--- config.mk ---
export PLATFORM = ihp-sg13g2
export DESIGN_NAME = out_bank_hs_flat
export DESIGN_NICKNAME = d
export VERILOG_FILES = /design/src/rtl/out_bank_hs_if.sv /design/src/rtl/out_bank_hs.sv /design/src/flat_wrapper.sv
export SDC_FILE = /design/constraint.sdc
export NUM_CORES = 1
export LEC_CHECK = 0
export BUFFER_PORTS_ARGS = -buffer_cell sg13g2_buf_2
export CAP_MARGIN = 20
export CORE_MARGIN = 25
export CORE_UTILIZATION = 59
export CTS_CLUSTER_DIAMETER = 200
export DETAILED_ROUTE_END_ITERATION = 8
export GPL_TIMING_DRIVEN = 0
export PLACE_DENSITY = 0.95
export SYNTH_ARGS = -nofsm -noshare
export SYNTH_HDL_FRONTEND = slang
export SYNTH_SLANG_ARGS = --single-unit
--- constraint.sdc ---
create_clock -name clk -period 2.5 [get_ports clk]
set_input_delay 0.625 -clock clk [delete_from_list [all_inputs] [get_ports clk]]
set_output_delay 0.625 -clock clk [all_outputs]
set_load 0.01 [all_outputs]
--- src/rtl/out_bank_hs_if.sv ---
// Host write port, consumer acks and per-channel outputs of the out_bank_hs register bank.
// Each channel offers valid with its data; the consumer takes it by raising ack while valid.
interface out_bank_hs_if #(
    parameter int NCH = 16,
    parameter int AW  = 4,
    parameter int DW  = 8
);
    logic                   enable;
    logic [AW-1:0]          addr;
    logic                   bcast;
    logic [DW-1:0]          in_data;
    logic [NCH-1:0]         ack;
    logic                   clr_overrun;
    logic [NCH*(DW+1)-1:0]  out_bus;
    logic [NCH-1:0]         overrun;
    logic                   addr_err;

    modport master (
        output enable, addr, bcast, in_data, ack, clr_overrun,
        input  out_bus, overrun, addr_err
    );

    modport slave (
        input  enable, addr, bcast, in_data, ack, clr_overrun,
        output out_bus, overrun, addr_err
    );
endinterface

--- src/rtl/out_bank_hs.sv ---
// Parametrised output register bank: addressed or broadcast writes, per-channel ack
// handshake, sticky overrun flags and an optional auto-expire timer on valid.
module out_bank_hs #(
    parameter int NCH      = 16,
    parameter int AW       = 4,
    parameter int DW       = 8,
    parameter int HOLD_CYC = 0
) (
    input  logic          clk,
    input  logic          reset,
    out_bank_hs_if.slave  bus
);
    logic [DW-1:0]  data_q [NCH];
    logic [NCH-1:0] valid_q;
    logic [NCH-1:0] overrun_q;
    logic           addr_err_q;

    logic [NCH-1:0] wr;
    logic [NCH-1:0] acked;
    logic [NCH-1:0] expire;
    logic [NCH-1:0] ovr_set;
    logic [31:0]    addr_ext;
    logic           addr_bad;

    assign addr_ext = 32'(bus.addr);
    assign addr_bad = (addr_ext >= 32'(NCH));

    always_comb begin
        wr = '0;
        if (bus.enable) begin
            if (bus.bcast) begin
                wr = '1;
            end else begin
                for (int c = 0; c < NCH; c++) begin
                    if (addr_ext == 32'(c)) wr[c] = 1'b1;
                end
            end
        end
    end

    // An ack on the write edge consumes the old value, so only an unacked rewrite overruns.
    assign acked   = bus.ack & valid_q;
    assign ovr_set = wr & valid_q & ~bus.ack;

    always_ff @(posedge clk) begin
        if (reset) begin
            for (int c = 0; c < NCH; c++) data_q[c] <= '0;
            valid_q    <= '0;
            overrun_q  <= '0;
            addr_err_q <= 1'b0;
        end else begin
            for (int c = 0; c < NCH; c++) begin
                if (wr[c]) begin
                    data_q[c]  <= bus.in_data;
                    valid_q[c] <= 1'b1;
                end else if (acked[c] || expire[c]) begin
                    valid_q[c] <= 1'b0;
                end
            end
            overrun_q  <= (bus.clr_overrun ? '0 : overrun_q) | ovr_set;
            addr_err_q <= bus.enable && !bus.bcast && addr_bad;
        end
    end

    generate
        if (HOLD_CYC > 0) begin : g_timer
            localparam int TW = $clog2(HOLD_CYC + 1);
            logic [TW-1:0] tmr_q [NCH];

            always_ff @(posedge clk) begin
                for (int c = 0; c < NCH; c++) begin
                    if (reset) begin
                        tmr_q[c] <= '0;
                    end else if (wr[c]) begin
                        tmr_q[c] <= TW'(HOLD_CYC);
                    end else if (acked[c]) begin
                        tmr_q[c] <= '0;
                    end else if (valid_q[c] && (tmr_q[c] != '0)) begin
                        tmr_q[c] <= tmr_q[c] - TW'(1);
                    end
                end
            end

            // valid drops on the same edge the counter steps from 1 to 0
            always_comb begin
                expire = '0;
                for (int c = 0; c < NCH; c++) begin
                    expire[c] = valid_q[c] && (tmr_q[c] == TW'(1));
                end
            end
        end else begin : g_no_timer
            assign expire = '0;
        end
    endgenerate

    logic [NCH*(DW+1)-1:0] out_bus_w;

    always_comb begin
        out_bus_w = '0;
        for (int c = 0; c < NCH; c++) begin
            out_bus_w[c*(DW+1) +: DW+1] = {valid_q[c], data_q[c]};
        end
    end

    assign bus.out_bus  = out_bus_w;
    assign bus.overrun  = overrun_q;
    assign bus.addr_err = addr_err_q;
endmodule

--- src/flat_wrapper.sv ---
// flat-port wrapper written by rule: the top's interface ports become plain ports
module out_bank_hs_flat 
#(
    parameter int NCH      = 16,
    parameter int AW       = 4,
    parameter int DW       = 8,
    parameter int HOLD_CYC = 0
)
  (clk, reset, bus_enable, bus_addr, bus_bcast, bus_in_data, bus_ack, bus_clr_overrun, bus_out_bus, bus_overrun, bus_addr_err);
  out_bank_hs_if #(.NCH(NCH), .AW(AW), .DW(DW)) bus_i ();
  input  logic clk;
  input  logic reset;
  input wire logic [$bits(bus_i.enable)-1:0] bus_enable;
  input wire logic [$bits(bus_i.addr)-1:0] bus_addr;
  input wire logic [$bits(bus_i.bcast)-1:0] bus_bcast;
  input wire logic [$bits(bus_i.in_data)-1:0] bus_in_data;
  input wire logic [$bits(bus_i.ack)-1:0] bus_ack;
  input wire logic [$bits(bus_i.clr_overrun)-1:0] bus_clr_overrun;
  output wire logic [$bits(bus_i.out_bus)-1:0] bus_out_bus;
  output wire logic [$bits(bus_i.overrun)-1:0] bus_overrun;
  output wire logic [$bits(bus_i.addr_err)-1:0] bus_addr_err;
  assign bus_i.enable = bus_enable;
  assign bus_i.addr = bus_addr;
  assign bus_i.bcast = bus_bcast;
  assign bus_i.in_data = bus_in_data;
  assign bus_i.ack = bus_ack;
  assign bus_i.clr_overrun = bus_clr_overrun;
  assign bus_out_bus = bus_i.out_bus;
  assign bus_overrun = bus_i.overrun;
  assign bus_addr_err = bus_i.addr_err;
  out_bank_hs #(.NCH(NCH), .AW(AW), .DW(DW), .HOLD_CYC(HOLD_CYC)) u_core (.clk(clk), .reset(reset), .bus(bus_i));
endmodule
--- ihp-sg13g2_excerpts/config.mk ---
# Some lines of ihp-sg13g2/config.mk
# The design's config.mk overrides what is set with ?=.
export DONT_USE_CELLS += \
sg13g2_lgcp_1 \
sg13g2_sighold \
sg13g2_slgcp_1 \
sg13g2_dfrbp_2
export CORE_MARGIN ?= 17.5
export PLACE_DENSITY ?= 0.65
export MIN_ROUTING_LAYER    ?= Metal2
export MAX_ROUTING_LAYER    ?= Metal5
--- ihp-sg13g2_excerpts/tech.lef ---
# Some lines of ihp-sg13g2/lef/sg13g2_tech.lef
LAYER Metal1
  TYPE ROUTING ;
  DIRECTION HORIZONTAL ;
  PITCH 0.42 ;
  WIDTH 0.16 ;
END Metal1
LAYER Metal2
  TYPE ROUTING ;
  DIRECTION VERTICAL ;
  PITCH 0.48 ;
  WIDTH 0.20 ;
END Metal2
LAYER Metal3
  TYPE ROUTING ;
  DIRECTION HORIZONTAL ;
  PITCH 0.42 ;
  WIDTH 0.20 ;
END Metal3
LAYER Metal4
  TYPE ROUTING ;
  DIRECTION VERTICAL ;
  PITCH 0.48 ;
  WIDTH 0.20 ;
END Metal4
LAYER Metal5
  TYPE ROUTING ;
  DIRECTION HORIZONTAL ;
  PITCH 0.42 ;
  WIDTH 0.20 ;
END Metal5
# Some lines of ihp-sg13g2/lef/sg13g2_stdcell.lef
SITE CoreSite
  CLASS CORE ;
  SIZE 0.48 BY 3.78 ;
END CoreSite
--- ihp-sg13g2_excerpts/setRC.tcl ---
# Some lines of ihp-sg13g2/setRC.tcl
# Resistance in kohm and capacitance in pF, per um of wire. Final timing uses extracted values instead.
set_layer_rc -layer Metal2 -resistance 2.53519E-03 -capacitance 1.69121E-04
set_layer_rc -layer Metal3 -resistance 1.54329E-03 -capacitance 1.82832E-04
set_layer_rc -layer Metal4 -resistance 6.31424E-04 -capacitance 1.66454E-04
set_layer_rc -layer Metal5 -resistance 6.84051E-04 -capacitance 8.57431E-05
set_wire_rc -signal -resistance 2.07259E-03 -capacitance 1.73072E-04
set_wire_rc -clock -resistance 2.48603E-03 -capacitance 1.44812E-04
--- ihp-sg13g2_excerpts/cells.lib ---
/* Excerpt of the cell library that the flow read, with its values unchanged. It holds, for a
   selection of cell families, the type with the most instances after synthesis of run 1. It also
   covers part of the worst setup path after synthesis of run 1. Delay tables are given for some
   arcs of that path, cut to the rows and columns near its slews and loads. Of an arc's conditions,
   only those that set its delay on the path are kept. Further tables are examples, with their first
   few index points only. Everything else is left out. */
/* ihp-sg13g2/lib/sg13g2_stdcell_typ_1p20V_25C.lib */
library (sg13g2_stdcell_typ_1p20V_25C) {
  delay_model : table_lookup;
  capacitive_load_unit (1,pf);
  leakage_power_unit : "1pW";
  time_unit : "1ns";
  voltage_unit : "1V";
  nom_temperature : 25;
  nom_voltage : 1.2;
  operating_conditions (sg13g2_stdcell_typ_1p20V_25C) {
    process : 1;
    temperature : 25;
    voltage : 1.2;
  }
  lu_table_template (TIMING_DELAY_7x7ds1) {
    variable_1 : input_net_transition;
    variable_2 : total_output_net_capacitance;
  }
  power_lut_template (passive_POWER_7x1ds1) {
    variable_1 : input_transition_time;
  }
  cell (sg13g2_a21oi_1) {
    area : 9.072;
    cell_leakage_power : 114.477;
    pin (Y) {
      direction : "output";
      function : "!((A1*A2)+B1)";
    }
    pin (A1) {
      direction : "input";
      capacitance : 0.00301392;
    }
    pin (A2) {
      direction : "input";
      capacitance : 0.00304949;
    }
    pin (B1) {
      direction : "input";
      capacitance : 0.00287829;
    }
  }
  cell (sg13g2_and4_2) {
    area : 16.3296;
    pin (X) {
      direction : "output";
      function : "(A*B*C*D)";
      timing () {
        related_pin : "D";
        timing_sense : positive_unate;
        timing_type : combinational;
        cell_rise (TIMING_DELAY_7x7ds1) {
          index_1 ("0.0186, 0.0966");
          index_2 ("0.001, 0.0468");
          values ( \
            "0.16799, 0.266941", \
            "0.1966, 0.295924" \
          );
        }
      }
    }
    pin (A) {
      direction : "input";
      capacitance : 0.00237367;
    }
    pin (B) {
      direction : "input";
      capacitance : 0.00249258;
    }
    pin (C) {
      direction : "input";
      capacitance : 0.00249039;
    }
    pin (D) {
      direction : "input";
      capacitance : 0.0024971;
    }
  }
  cell (sg13g2_buf_4) {
    area : 14.5152;
    pin (X) {
      direction : "output";
      function : "A";
      timing () {
        related_pin : "A";
        timing_sense : positive_unate;
        timing_type : combinational;
        cell_fall (TIMING_DELAY_7x7ds1) {
          index_1 ("0.0186, 0.0966");
          index_2 ("0.001, 0.0936");
          values ( \
            "0.0624446, 0.126646", \
            "0.0998451, 0.165055" \
          );
        }
      }
    }
    pin (A) {
      direction : "input";
      capacitance : 0.00370215;
    }
  }
  cell (sg13g2_dfrbpq_1) {
    area : 48.9888;
    cell_leakage_power : 510.516;
    pin (Q) {
      direction : "output";
      function : "IQ";
    }
    pin (CLK) {
      direction : "input";
      capacitance : 0.00276968;
      internal_power () {
        rise_power (passive_POWER_7x1ds1) {
          index_1 ("0.0186, 0.0966, 0.174");
          values ( \
            "0.0110468, 0.0106605, 0.0106869" \
          );
        }
      }
    }
    pin (D) {
      direction : "input";
      capacitance : 0.00141962;
    }
    pin (RESET_B) {
      direction : "input";
      capacitance : 0.00508666;
    }
    ff (IQ,IQN) {
      clear : "RESET_B'";
      clocked_on : "CLK";
      next_state : "D";
    }
  }
  cell (sg13g2_mux2_1) {
    area : 18.144;
    pin (X) {
      direction : "output";
      function : "(!S*A0)+(S*A1)";
      timing () {
        related_pin : "S";
        timing_sense : negative_unate;
        timing_type : combinational;
        when : "(A0 * !A1)";
        cell_rise (TIMING_DELAY_7x7ds1) {
          index_1 ("0.0186, 0.0966");
          index_2 ("0.001, 0.0234, 0.039");
          values ( \
            "0.115562, 0.184804, 0.228487", \
            "0.148863, 0.218209, 0.261906" \
          );
        }
      }
    }
    pin (A0) {
      direction : "input";
      capacitance : 0.00278055;
    }
    pin (A1) {
      direction : "input";
      capacitance : 0.00288461;
    }
    pin (S) {
      direction : "input";
      capacitance : 0.00505031;
    }
  }
  cell (sg13g2_nor2b_1) {
    area : 9.072;
    pin (Y) {
      direction : "output";
      function : "!(A+!B_N)";
      timing () {
        related_pin : "B_N";
        timing_sense : positive_unate;
        timing_type : combinational;
        cell_rise (TIMING_DELAY_7x7ds1) {
          index_1 ("0.0186, 0.0966, 0.174");
          index_2 ("0.001, 0.0234, 0.039");
          values ( \
            "0.0718906, 0.203199, 0.292994", \
            "0.105429, 0.236985, 0.327056", \
            "0.126989, 0.258726, 0.348764" \
          );
        }
      }
    }
    pin (A) {
      direction : "input";
      capacitance : 0.00292348;
    }
    pin (B_N) {
      direction : "input";
      capacitance : 0.00226593;
    }
  }
  cell (sg13g2_o21ai_1) {
    area : 9.072;
    cell_leakage_power : 126.64;
    pin (Y) {
      direction : "output";
      function : "!((A1+A2)*B1)";
      timing () {
        related_pin : "A2";
        timing_sense : negative_unate;
        timing_type : combinational;
        cell_fall (TIMING_DELAY_7x7ds1) {
          index_1 ("0.0186, 0.0966");
          index_2 ("0.001, 0.0234, 0.039");
          values ( \
            "0.0393224, 0.133673, 0.19786", \
            "0.0625656, 0.168741, 0.233757" \
          );
        }
      }
    }
    pin (A1) {
      direction : "input";
      capacitance : 0.00337155;
    }
    pin (A2) {
      direction : "input";
      capacitance : 0.0033406;
    }
    pin (B1) {
      direction : "input";
      capacitance : 0.00320963;
    }
  }
}
### Cells and area after synthesis of run 1, for the excerpt's cell types

Cells by type
* dfrbpq_1: count 160, area of all instances 7838.2 um^2
* o21ai_1: count 148, area of all instances 1342.7 um^2
* a21oi_1: count 112, area of all instances 1016.1 um^2
* mux2_1: count 16, area of all instances 290.3 um^2
* nor2b_1: count 16, area of all instances 145.2 um^2
* buf_4: count 6, area of all instances 87.1 um^2
* and4_2: count 1, area of all instances 16.3 um^2
* types not in the excerpt (17): count 287, area of all instances 3166.1 um^2
* all cells: count 746, area of all instances 13901.9 um^2

### Slew, load and delay along the worst setup path after synthesis of run 1

No wires, ideal clock.

* path type: in2reg
* arrival at the input port: 0.6250 ns

Arc by arc
* buf_8: timing arc A to X, transitions rise to rise, input slew 0.0000 ns, fanout 8, load capacitance 0.0336 pF, cell delay 0.0596 ns, output arrival 0.6846 ns
* and4_2: timing arc D to X, transitions rise to rise, input slew 0.0293 ns, fanout 2, load capacitance 0.0071 pF, cell delay 0.1850 ns, output arrival 0.8696 ns
* o21ai_1: timing arc A2 to Y, transitions rise to fall, input slew 0.0498 ns, fanout 1, load capacitance 0.0036 pF, cell delay 0.0599 ns, output arrival 0.9294 ns
* buf_4: timing arc A to X, transitions fall to fall, input slew 0.0438 ns, fanout 8, load capacitance 0.0400 pF, cell delay 0.1017 ns, output arrival 1.0312 ns
* mux2_1: timing arc S to X, transitions fall to rise, input slew 0.0454 ns, fanout 1, load capacitance 0.0023 pF, cell delay 0.1310 ns, output arrival 1.1622 ns
* nor2b_1: timing arc B_N to Y, transitions rise to rise, input slew 0.0310 ns, fanout 1, load capacitance 0.0014 pF, cell delay 0.0796 ns, output arrival 1.2418 ns

* arrival: 1.2418 ns
* required time: 2.3756 ns
* slack: 1.1338 ns

==> results of run 1 <==
## registers in the layout (all words and copies together) (netlist names)
signal and cells:
u_core.bus.overrun 16, u_core.valid_q 16, u_core.data_q 128
## synthesized netlist by cell type
cell type,count,area (sq um)
nand2_1,16,116
buf_16,1,45.4
nor2b_1,16,145
nand2_2,14,152
buf_2,5,45.4
inv_4,1,10.9
nor4_2,1,21.8
tielo,1,7.26
tiehi,1,7.26
buf_1,47,341
a21o_1,14,178
buf_8,31,731
a21oi_2,14,203
and4_2,1,16.3
nor2b_2,5,63.5
and2_1,3,27.2
nor2_2,5,54.4
dfrbpq_1,160,7840
buf_4,6,87.1
a21oi_1,112,1020
mux2_1,16,290
nand2b_1,16,145
o21ai_1,148,1340
nand3_1,112,1020
## logic make-up after synthesis
logic type,Yosys count,synth area share [%]
buf+inv,91,9.07
simple gates,189,12.6
mux,16,2.09
flops,160,56.4
compound gates,288,19.7
other cells,2,0.104
## routing by layer
metal	vias to the layer above	track usage, %
Metal1	3507	-
Metal2	3483	31.6
Metal3	446	18.3
Metal4	9	1.21
Metal5	-	0.0586
## worst paths after layout
check,start,slack (ns),to
worst max-delay path,reset,0.80,u_core.data_q[1][31]$_DFFE_PP_
worst min-delay path,u_core.bus.overrun[6]$_SDFF_PP0_,0.28,u_core.bus.overrun[6]$_SDFF_PP0_
worst max register to register,u_core.valid_q[0]$_SDFFE_PP0P_,1.94,u_core.bus.overrun[0]$_SDFF_PP0_
worst min register to register,u_core.bus.overrun[6]$_SDFF_PP0_,0.28,u_core.bus.overrun[6]$_SDFF_PP0_
## layout by cell type (no fill, tap or decap), drive strengths merged
master and n:
a21o 14, a21oi 126, and2 3, and4 1, buf 384, dfrbpq 160, inv 1, mux2 16
nand2 30, nand2b 16, nand3 112, nor2 5, nor2b 21, nor4 1, o21ai 148, tiehi 160
tielo 1
## cell type report
type / count / area (sq um)
sequential: 160 / 7840
multi-input combinational: 493 / 4790
fill: 828 / 4420
timing repair buffer: 245 / 2100
clock buffer: 49 / 1500
buffer: 90 / 1250
tie: 161 / 1170
inverter: 1 / 10.9
## power groups by stage
stage / sequential, mW / combinational, mW / clock (mW)
after floorplan: 3.69 / 0.304 / 0
after global placement: 3.67 / 0.513 / 0
after global routing: 3.66 / 0.623 / 2.87
final: 3.65 / 0.576 / 2.75
after detailed placement: 3.68 / 0.554 / 0
after CTS: 3.65 / 0.563 / 2.76
## critical path, cell delays in order
cell	delay, ns
buf_2	0.06
buf_4	0.09
buf_1	0.22
buf_1	0.18
buf_1	0.28
buf_1	0.18
buf_1	0.21
a21oi_1	0.09
==> reports/metrics.csv, run 1 <==
stage;metric;value;unit
hold_path;holdPathStages;2;
worst_setup_path;critPathArrivalTime;1.94;ns
timing;timing.final.ws_setup;0.795;ns
timing;fmax;587;MHz
global_route;grt_start_max_net_pins;17;
cells_and_area;n_antenna_cell;0;
place;place_ws;0.432;ns
place;io_buffers;178;
clock_tree;ctsLongestPathBuffers;3;
clock_tree;insertion_delay;0.37;ns
floorplan;num_tap_cells;0;
worst_setup_path;startpoint_type;primary input;
clock_tree;h-tree-depth;5;
pwr;peakVddDrop;10800;uV
timing;finalMaxSlewViolations;0;
timing;setup_viol;0;
worst_setup_path;r2r_cells;2;
pwr;p_int;5.73;mW
job;max-cap-violations;0;
synth;synth_area;0.0139;sq mm
floorplan;io-pin-count;194;
global_route;grt_pass1_wl;57.4;mm
synth;yosysWarnings;1;
cells_and_area;syn2layout_area_growth;34.2;%
detailed_routing;vias;7445;
timing;hold_violations;0;
clock_tree;clock_sinks;160;
timing;whs;0.281;ns
synth;ys_seq_elements;160;
timing;slew_headroom;88.2;%
detailed_routing;metal3_length;16.2;mm
cells_and_area;finalNonFillerCells;1199;
floorplan;die_y;204;um
timing;drv_fanout;1;
pwr;total_power;6.98;mW
timing;tns;0;ns
pwr;pwr-share-seq;52.3;%
timing;fin_skew;0.00249;ns
place;gp_congestion;0.552;
pwr;power_frac_comb;8.3;%
floorplan;num_rows;40;
floorplan;core_area;0.0231;sq mm
clock_tree;clockRootBuffer;buf_8;
detailed_routing;wirelength;39.0;mm
global_route;antenna_found_initial;0;
clock_tree;post_cts_resized;0;
detailed_routing;drt-metal2-wl;19.5;mm
clock_tree;ctsHoldBuffers;0;
detailed_routing;detailroute.wirelength.metal4;3.15;mm
clock_tree;cts_buffers;49;
detailed_routing;via_per_inst;6.21;
cells_and_area;drive_gt1_share;25.9;%
pwr;p_per_area;374;mW/mm^2
pwr;pwr-share-clk;39.4;%
global_route;grt_pass1_vias;7359;
place;place_inst;1150;
detailed_routing;wl_per_cell;32.5;um
synth;yosysUniqueCellTypes;24;
global_route;track_usage;12.4;%
detailed_routing;routed.top_layer;Metal5;
detailed_routing;drt_iter0_drc;709;
place;place_area;0.0172;sq mm
timing;final.min_clock_period;1.70;ns
detailed_routing;firstDrtPassIters;5;
worst_setup_path;cp.required;2.74;ns
cells_and_area;design_area;0.0187;sq mm
synth;seq_area_frac_synth;56.4;%
floorplan;dieArea;0.0414;sq mm
floorplan;die_w;204;um
pwr;power.switching;1.25;mW
worst_setup_path;crit_type;primary input to flip-flop;
detailed_routing;final_antenna_net_count;0;
clock_tree;cts_setup_buffers;0;
global_route;grt.overflow.total;0;
worst_setup_path;critPathCaptureType;flip-flop;
timing;rsz0062_at_grt;false;
synth;avgSynthCellArea;18.6;sq um
detailed_routing;drc;0;
cells_and_area;fin_util;80.9;%
floorplan;start_util;60.2;%
pwr;p_leak;444;nW
clock_tree;clk_pin_slew;0.03;ns
timing;post-route-period-util;68.2;%
pwr;switching_share;17.8;%
clock_tree;cts_tree;built;
place;dp_hpwl;29.3;mm
hold_path;hold_class;flip-flop to flip-flop;
outcome;violations;fanout limit;
timing;max_slew.worst_pin.slew;0.295;ns
outcome;status;finished with violations;
synth;syn_inst;746;
worst_setup_path;path_max_fanout;8;
cells_and_area;nets;1234;
No activity file was read; power rests on OpenSTA's default activity.
==> run 2, diff against run 1 <==
--- a/config.mk
+++ b/config.mk
@@ -8,11 +8,11 @@
 export BUFFER_PORTS_ARGS = -buffer_cell sg13g2_buf_2
 export CAP_MARGIN = 20
 export CORE_MARGIN = 25
-export CORE_UTILIZATION = 59
+export CORE_UTILIZATION = 49
 export CTS_CLUSTER_DIAMETER = 200
 export DETAILED_ROUTE_END_ITERATION = 8
 export GPL_TIMING_DRIVEN = 0
-export PLACE_DENSITY = 0.95
+export PLACE_DENSITY = 0.88
 export SYNTH_ARGS = -nofsm -noshare
 export SYNTH_HDL_FRONTEND = slang
 export SYNTH_SLANG_ARGS = --single-unit
==> constraint.sdc (replaced) <==
create_clock -name clk -period 1.5 [get_ports clk]
set_input_delay 0.375 -clock clk [delete_from_list [all_inputs] [get_ports clk]]
set_output_delay 0.375 -clock clk [all_outputs]
set_load 0.01 [all_outputs]
==> run 2 against run 1 <==
  * The flow still finishes with violations (fanout limit)
  * Worst setup slack worse by 0.72 ns
  * Combinational power is 65% higher
  * Critical path depth stayed put
  * Global-route usage is 2.0 points lower
  * Wire length is 2.4% lower
  * Sequential power is 67% higher
  * Via count is 5.0% lower
  * Die area is 15% higher
  * First-iteration DRC count is 13% lower
  * Sequential cell count stayed put
  * Sequential share of layout area stayed put
  * Critical endpoint is now u_core.data_q[0][47]$_SDFFCE_PN0P_
  * Largest cell class unchanged
  * Largest power group unchanged
==> reports/metrics.csv, run 2 (synthesis gave the netlist of run 1 again) <==
stage;metric;value;unit;change
pwr;p_leak;718;nW;+62%
clock_tree;ctsLongestPathBuffers;3;;unchanged
place;place_area;0.0172;sq mm;unchanged
timing;hold_violations;0;;unchanged
floorplan;start_util;49.9;%;-10 points
clock_tree;clockRootBuffer;buf_8;;
floorplan;num_tap_cells;0;;unchanged
cells_and_area;nets;1234;;unchanged
place;place_ws;-0.253;ns;-0.685 ns
outcome;status;finished with violations;;
timing;fmax;704;MHz;
detailed_routing;drt_iter0_drc;618;;-13%
global_route;grt_pass1_vias;7193;;-2.3%
floorplan;io-pin-count;194;;unchanged
cells_and_area;layout_commonest_cell;buf_2;;
worst_setup_path;cp.required;1.74;ns;-1.00 ns
worst_setup_path;critPathCaptureType;flip-flop;;
clock_tree;ctsHoldBuffers;0;;unchanged
outcome;violations;fanout limit;;
job;max-cap-violations;0;;unchanged
clock_tree;cts_buffers;49;;unchanged
floorplan;dieArea;0.0477;sq mm;+15%
worst_setup_path;critPathArrivalTime;1.66;ns;-0.28 ns
timing;fin_skew;0.00355;ns;+0.00106 ns
place;gp_congestion;0.544;;-1.5%
floorplan;die_y;218;um;+7.3%
pwr;peakVddDrop;18500;uV;+71%
timing;finalMaxSlewViolations;0;;unchanged
place;io_buffers;178;;unchanged
worst_setup_path;startpoint_type;primary input;;
clock_tree;clock_sinks;160;;unchanged
place;place_inst;1150;;unchanged
global_route;grt.overflow.total;0;;unchanged
timing;whs;0.199;ns;-0.0818 ns
timing;slew_headroom;87.6;%;-0.59 points
timing;final.min_clock_period;1.42;ns;
cells_and_area;finalNonFillerCells;1199;;unchanged
place;dp_hpwl;30.0;mm;+2.3%
timing;rsz0062_at_grt;false;;
global_route;track_usage;10.4;%;-2.0 points
worst_setup_path;path_max_fanout;8;;unchanged
cells_and_area;largest_reg_flops;128;;unchanged
global_route;grt_start_max_net_pins;17;;unchanged
timing;drv_fanout;1;;unchanged
clock_tree;clk_pin_slew;0.03;ns;about the same
detailed_routing;vias;7072;;-5.0%
worst_setup_path;crit_type;primary input to flip-flop;;
floorplan;num_rows;44;;+10%
cells_and_area;drive_gt1_share;25.9;%;unchanged
cells_and_area;layout_common_cells;buf_2 (183), dfrbpq_1 (160), tiehi (160);;
global_route;antenna_found_initial;0;;unchanged
cells_and_area;fin_util;67.0;%;-14 points
clock_tree;cts_tree;built;;
floorplan;die_w;218;um;+7.3%
timing;timing.final.ws_setup;0.0791;ns;-0.716 ns
floorplan;core_area;0.0279;sq mm;+21%
clock_tree;cts_setup_buffers;0;;unchanged
clock_tree;post_cts_resized;0;;unchanged
detailed_routing;drc;0;;unchanged
clock_tree;h-tree-depth;5;;unchanged
cells_and_area;syn2layout_area_growth;34.2;%;unchanged
detailed_routing;via_per_inst;5.90;;-5.0%
timing;post-route-period-util;94.7;%;
cells_and_area;design_area;0.0187;sq mm;unchanged
cells_and_area;n_antenna_cell;0;;unchanged
clock_tree;insertion_delay;0.37;ns;about the same
timing;max_slew.worst_pin.slew;0.310;ns;+0.0149 ns
detailed_routing;firstDrtPassIters;5;;unchanged
detailed_routing;final_antenna_net_count;0;;unchanged
timing;setup_viol;0;;unchanged
cells_and_area;regMostFlops;u_core.data_q;;
detailed_routing;wl_per_cell;31.7;um;-2.4%
global_route;grt_pass1_wl;55.0;mm;-4.1%
detailed_routing;wirelength;38.1;mm;-2.4%
hold_path;hold_class;primary input to flip-flop;;
pwr;p_per_area;623;mW/mm^2;+67%
[run 2: area by class of cell]
cell class / count / area, sq um
plain buffers: 90 / 1250
clock buffers: 49 / 1500
fillers: 1334 / 9200
inverters: 1 / 10.9
multi-input cells: 493 / 4790
flip-flops and latches: 160 / 7840
tie cells: 161 / 1170
repair buffers: 245 / 2100
[run 2: critical path, cell delays in order]
cell     delay [ns]
buf_2          0.07
buf_4          0.09
buf_1          0.22
buf_1          0.17
buf_1          0.27
buf_1          0.17
buf_1          0.21
a21oi_1        0.08
[run 2: worst paths after layout]
path | cells after the start | slack, ns | endpoint | start
worst max-delay path | 8 | 0.08 | u_core.data_q[0][47]$_SDFFCE_PN0P_ | reset
worst min-delay path | 3 | 0.20 | u_core.data_q[1][10]$_SDFFCE_PN0P_ | bus_in_data[2]
worst max register to register | 2 | 0.94 | u_core.valid_q[9]$_SDFFE_PP0P_ | u_core.valid_q[9]$_SDFFE_PP0P_
worst min register to register | 2 | 0.28 | u_core.bus.overrun[15]$_SDFF_PP0_ | u_core.bus.overrun[15]$_SDFF_PP0_
[run 2: layer usage]
| layer | global-route usage [%] | wire [um] |
|---|---|---|
| Metal2 | 26.0 | 19100 |
| Metal3 | 16.1 | 16500 |
| Metal4 | 0.726 | 2320 |
| Metal5 | 0 | 57 |
[run 2: report_power, final]
part / switching, mW / internal (mW)
Clock: 1.43 / 3.16
Combinational: 0.571 / 0.378
Sequential: 0.0671 / 6.02
[run 2: metrics by stage]
step	power (mW)	setup TNS, ns
after floorplan	6.66	0
after global placement	6.98	0
after detailed placement	7.06	-10.92
after CTS	11.6	0
after global routing	11.9	0
final	11.6	0
==> run 3, diff against run 2 <==
--- a/config.mk
+++ b/config.mk
@@ -13,6 +13,7 @@
 export DETAILED_ROUTE_END_ITERATION = 8
 export GPL_TIMING_DRIVEN = 0
 export PLACE_DENSITY = 0.88
+export SETUP_SLACK_MARGIN = 0.4
 export SYNTH_ARGS = -nofsm -noshare
 export SYNTH_HDL_FRONTEND = slang
 export SYNTH_SLANG_ARGS = --single-unit
==> run 3 against run 2 <==
  * The flow still finishes with violations (fanout limit)
  * Sequential share of layout area down 0.99 points
  * Worst setup slack improved by 0.33 ns
  * Sequential cell count unchanged
  * Die area is the same
  * Clock skew about the same
  * Sequential power about the same
  * Via count grew 4.0%
  * Cell count rose by 2.2%
  * Largest power group unchanged
==> reports/metrics.csv, run 3 (synthesis gave the netlist of run 1 again) <==
stage;metric;value;unit;change
worst_setup_path;startpoint_type;primary input;;
timing;whs;0.197;ns;-0.00185 ns
global_route;antenna_found_initial;0;;unchanged
timing;rsz0062_at_grt;true;;
hold_path;holdPathStages;3;;unchanged
cells_and_area;n_antenna_cell;0;;unchanged
floorplan;num_tap_cells;0;;unchanged
pwr;total_power;11.7;mW;+0.58%
cells_and_area;regMostFlops;u_core.data_q;;
place;place_inst;1150;;unchanged
floorplan;dieArea;0.0477;sq mm;unchanged
place;dp_hpwl;30.6;mm;+2.1%
clock_tree;cts_buffers;49;;unchanged
worst_setup_path;crit_top_cell;buf_2;;
cells_and_area;fin_util;69.0;%;+2.0 points
hold_path;hold_class;primary input to flip-flop;;
global_route;grt_pass1_vias;7178;;-0.21%
detailed_routing;firstDrtPassIters;4;;-1
detailed_routing;wl_per_cell;32.2;um;+1.6%
place;gp_congestion;0.547;;+0.55%
worst_setup_path;reg2reg_to;u_core.bus.overrun[15]$_SDFF_PP0_;;
outcome;status;finished with violations;;
worst_setup_path;critPathCaptureType;flip-flop;;
timing;timing.final.ws_setup;0.411;ns;+0.332 ns
timing;hold_violations;0;;unchanged
global_route;grt_start_max_net_pins;17;;unchanged
floorplan;start_util;49.9;%;unchanged
timing;final.min_clock_period;1.09;ns;-0.332 ns
pwr;p_leak;700;nW;-2.5%
cells_and_area;largest_reg_flops;128;;unchanged
detailed_routing;final_antenna_net_count;0;;unchanged
worst_setup_path;cp_slowest_stage_delay;0.18;ns;-0.09 ns
timing;finalMaxSlewViolations;0;;unchanged
timing;post-route-period-util;72.6;%;-22 points
place;io_buffers;178;;unchanged
pwr;peakVddDrop;9730;uV;-47%
worst_setup_path;cp.required;1.75;ns;about the same
detailed_routing;wirelength;39.5;mm;+3.8%
timing;setup_viol;0;;unchanged
worst_setup_path;path_max_fanout;8;;unchanged
global_route;grt_pass1_wl;56.3;mm;+2.4%
worst_setup_path;critPathArrivalTime;1.34;ns;-0.32 ns
detailed_routing;drc;0;;unchanged
cells_and_area;drive_gt1_share;29.4;%;+3.4 points
clock_tree;insertion_delay;0.38;ns;about the same
cells_and_area;finalNonFillerCells;1225;;+2.2%
worst_setup_path;crit_type;primary input to flip-flop;;
timing;drv_fanout;1;;unchanged
clock_tree;ctsLongestPathBuffers;3;;unchanged
global_route;track_usage;10.6;%;+0.20 points
clock_tree;clock_sinks;160;;unchanged
cells_and_area;layout_common_cells;buf_2 (188), tiehi (160), o21ai_1 (148);;
cells_and_area;syn2layout_area_growth;38.3;%;
cells_and_area;layout_commonest_cell;buf_2;;
timing;slew_headroom;88.0;%;+0.39 points
clock_tree;h-tree-depth;5;;unchanged
timing;fin_skew;0.00321;ns;-0.000338 ns
detailed_routing;drt_iter0_drc;591;;-4.4%
clock_tree;clk_pin_slew;0.03;ns;about the same
cells_and_area;nets;1260;;+2.1%
pwr;p_per_area;608;mW/mm^2;-2.4%
worst_setup_path;cp_slowest_cell;nor2_2;;
timing;fmax;918;MHz;+30%
floorplan;core_area;0.0279;sq mm;unchanged
floorplan;die_w;218;um;unchanged
worst_setup_path;r2r_cells;3;;+1
worst_setup_path;timing.rr.start;u_core.valid_q[15]$_SDFFE_PP0P_;;
worst_setup_path;path_delay_family;buffers and inverters;;
place;place_ws;-0.236;ns;+0.0171 ns
clock_tree;clockRootBuffer;buf_8;;
floorplan;die_y;218;um;unchanged
detailed_routing;vias;7353;;+4.0%
hold_path;hp-start;bus_in_data[0];;
job;max-cap-violations;0;;unchanged
global_route;grt.overflow.total;0;;unchanged
worst_setup_path;r2r_slack;0.89;ns;-0.05 ns
outcome;violations;fanout limit;;
hold_path;whs_endpoint;u_core.data_q[0][8]$_SDFFCE_PN0P_;;
timing;max_slew.worst_pin.slew;0.300;ns;-0.00968 ns
floorplan;num_rows;44;;unchanged
worst_setup_path;crit_chain;buf_2 -> buf_4 -> buf_2 -> nor2_2 -> buf_1 -> buf_2 -> nand2_1 -> o21ai_1;;
clock_tree;cts_tree;built;;
worst_setup_path;path_buf_inv;5;;-2
floorplan;io-pin-count;194;;unchanged
detailed_routing;via_per_inst;6.00;;+1.8%
cells_and_area;nFillCells;1270;;-4.8%
[run 3: power breakdown]
| group | internal, mW | switching (mW) | total [mW] |
|---|---|---|---|
| logic | 0.419 | 0.585 | 1.00 |
| registers | 6.03 | 0.0693 | 6.10 |
| clock network | 3.16 | 1.43 | 4.59 |
| total | 9.61 | 2.08 | 11.7 |
[run 3: through the flow]
stage	area [sq um]	TNS (ns)
floorplan	15100	0
global placement	16700	0
detailed placement	17200	-11.20
CTS	18700	0
global route	19200	0
finish	19200	0
[run 3: worst max path at each step]
stage / from / to / slack [ns] / cells past startpoint
2_1_floorplan: bus_addr[0] / u_core.data_q[1][56]$_DFFE_PP_ / 0.38 / 6
3_3_place_gp: reset / u_core.data_q[1][7]$_SDFFCE_PN0P_ / 0.15 / 5
3_5_place_dp: reset / u_core.data_q[0][32]$_SDFFCE_PN0P_ / -0.24 / 8
4_1_cts: bus_bcast / u_core.data_q[1][3]$_SDFFCE_PN0P_ / 0.41 / 8
5_1_grt: u_core.bus.overrun[3]$_SDFF_PP0_ / bus_overrun[3] / 0.37 / 1
6_report: reset / u_core.bus.overrun[10]$_SDFF_PP0_ / 0.41 / 8
[run 3: timing repair]
action	CTS	global route
hold buffers	0	0
endpoints found under the setup margin	75	122
setup buffers	0	26
pin swaps	0	0
gates resized for setup	9	58
hold endpoints to repair	0	0
[run 3: per-layer routing]
layer | track usage, % | part of all wire [%] | wire, um
Metal5 | 0 | 0.035 | 14
Metal4 | 0.901 | 7.5 | 2950
Metal3 | 16.2 | 42 | 16700
Metal2 | 26.5 | 50 | 19800
[run 3: cell type report]
class	count	area (sq um)	share of cell area (%)
repair buffers	271	2570	13.4
clock buffers	49	1500	7.82
multi-input cells	493	4790	24.9
inverters	1	10.9	0.0566
tie cells	161	1170	6.08
flip-flops and latches	160	7890	41.0
plain buffers	90	1300	6.74
[run 3: worst reg2reg max path: stages, from the launching register on]
cell	delay, ns
dfrbpq_1	0.18
buf_1	0.09
nand2b_1	0.11
o21ai_1	0.11
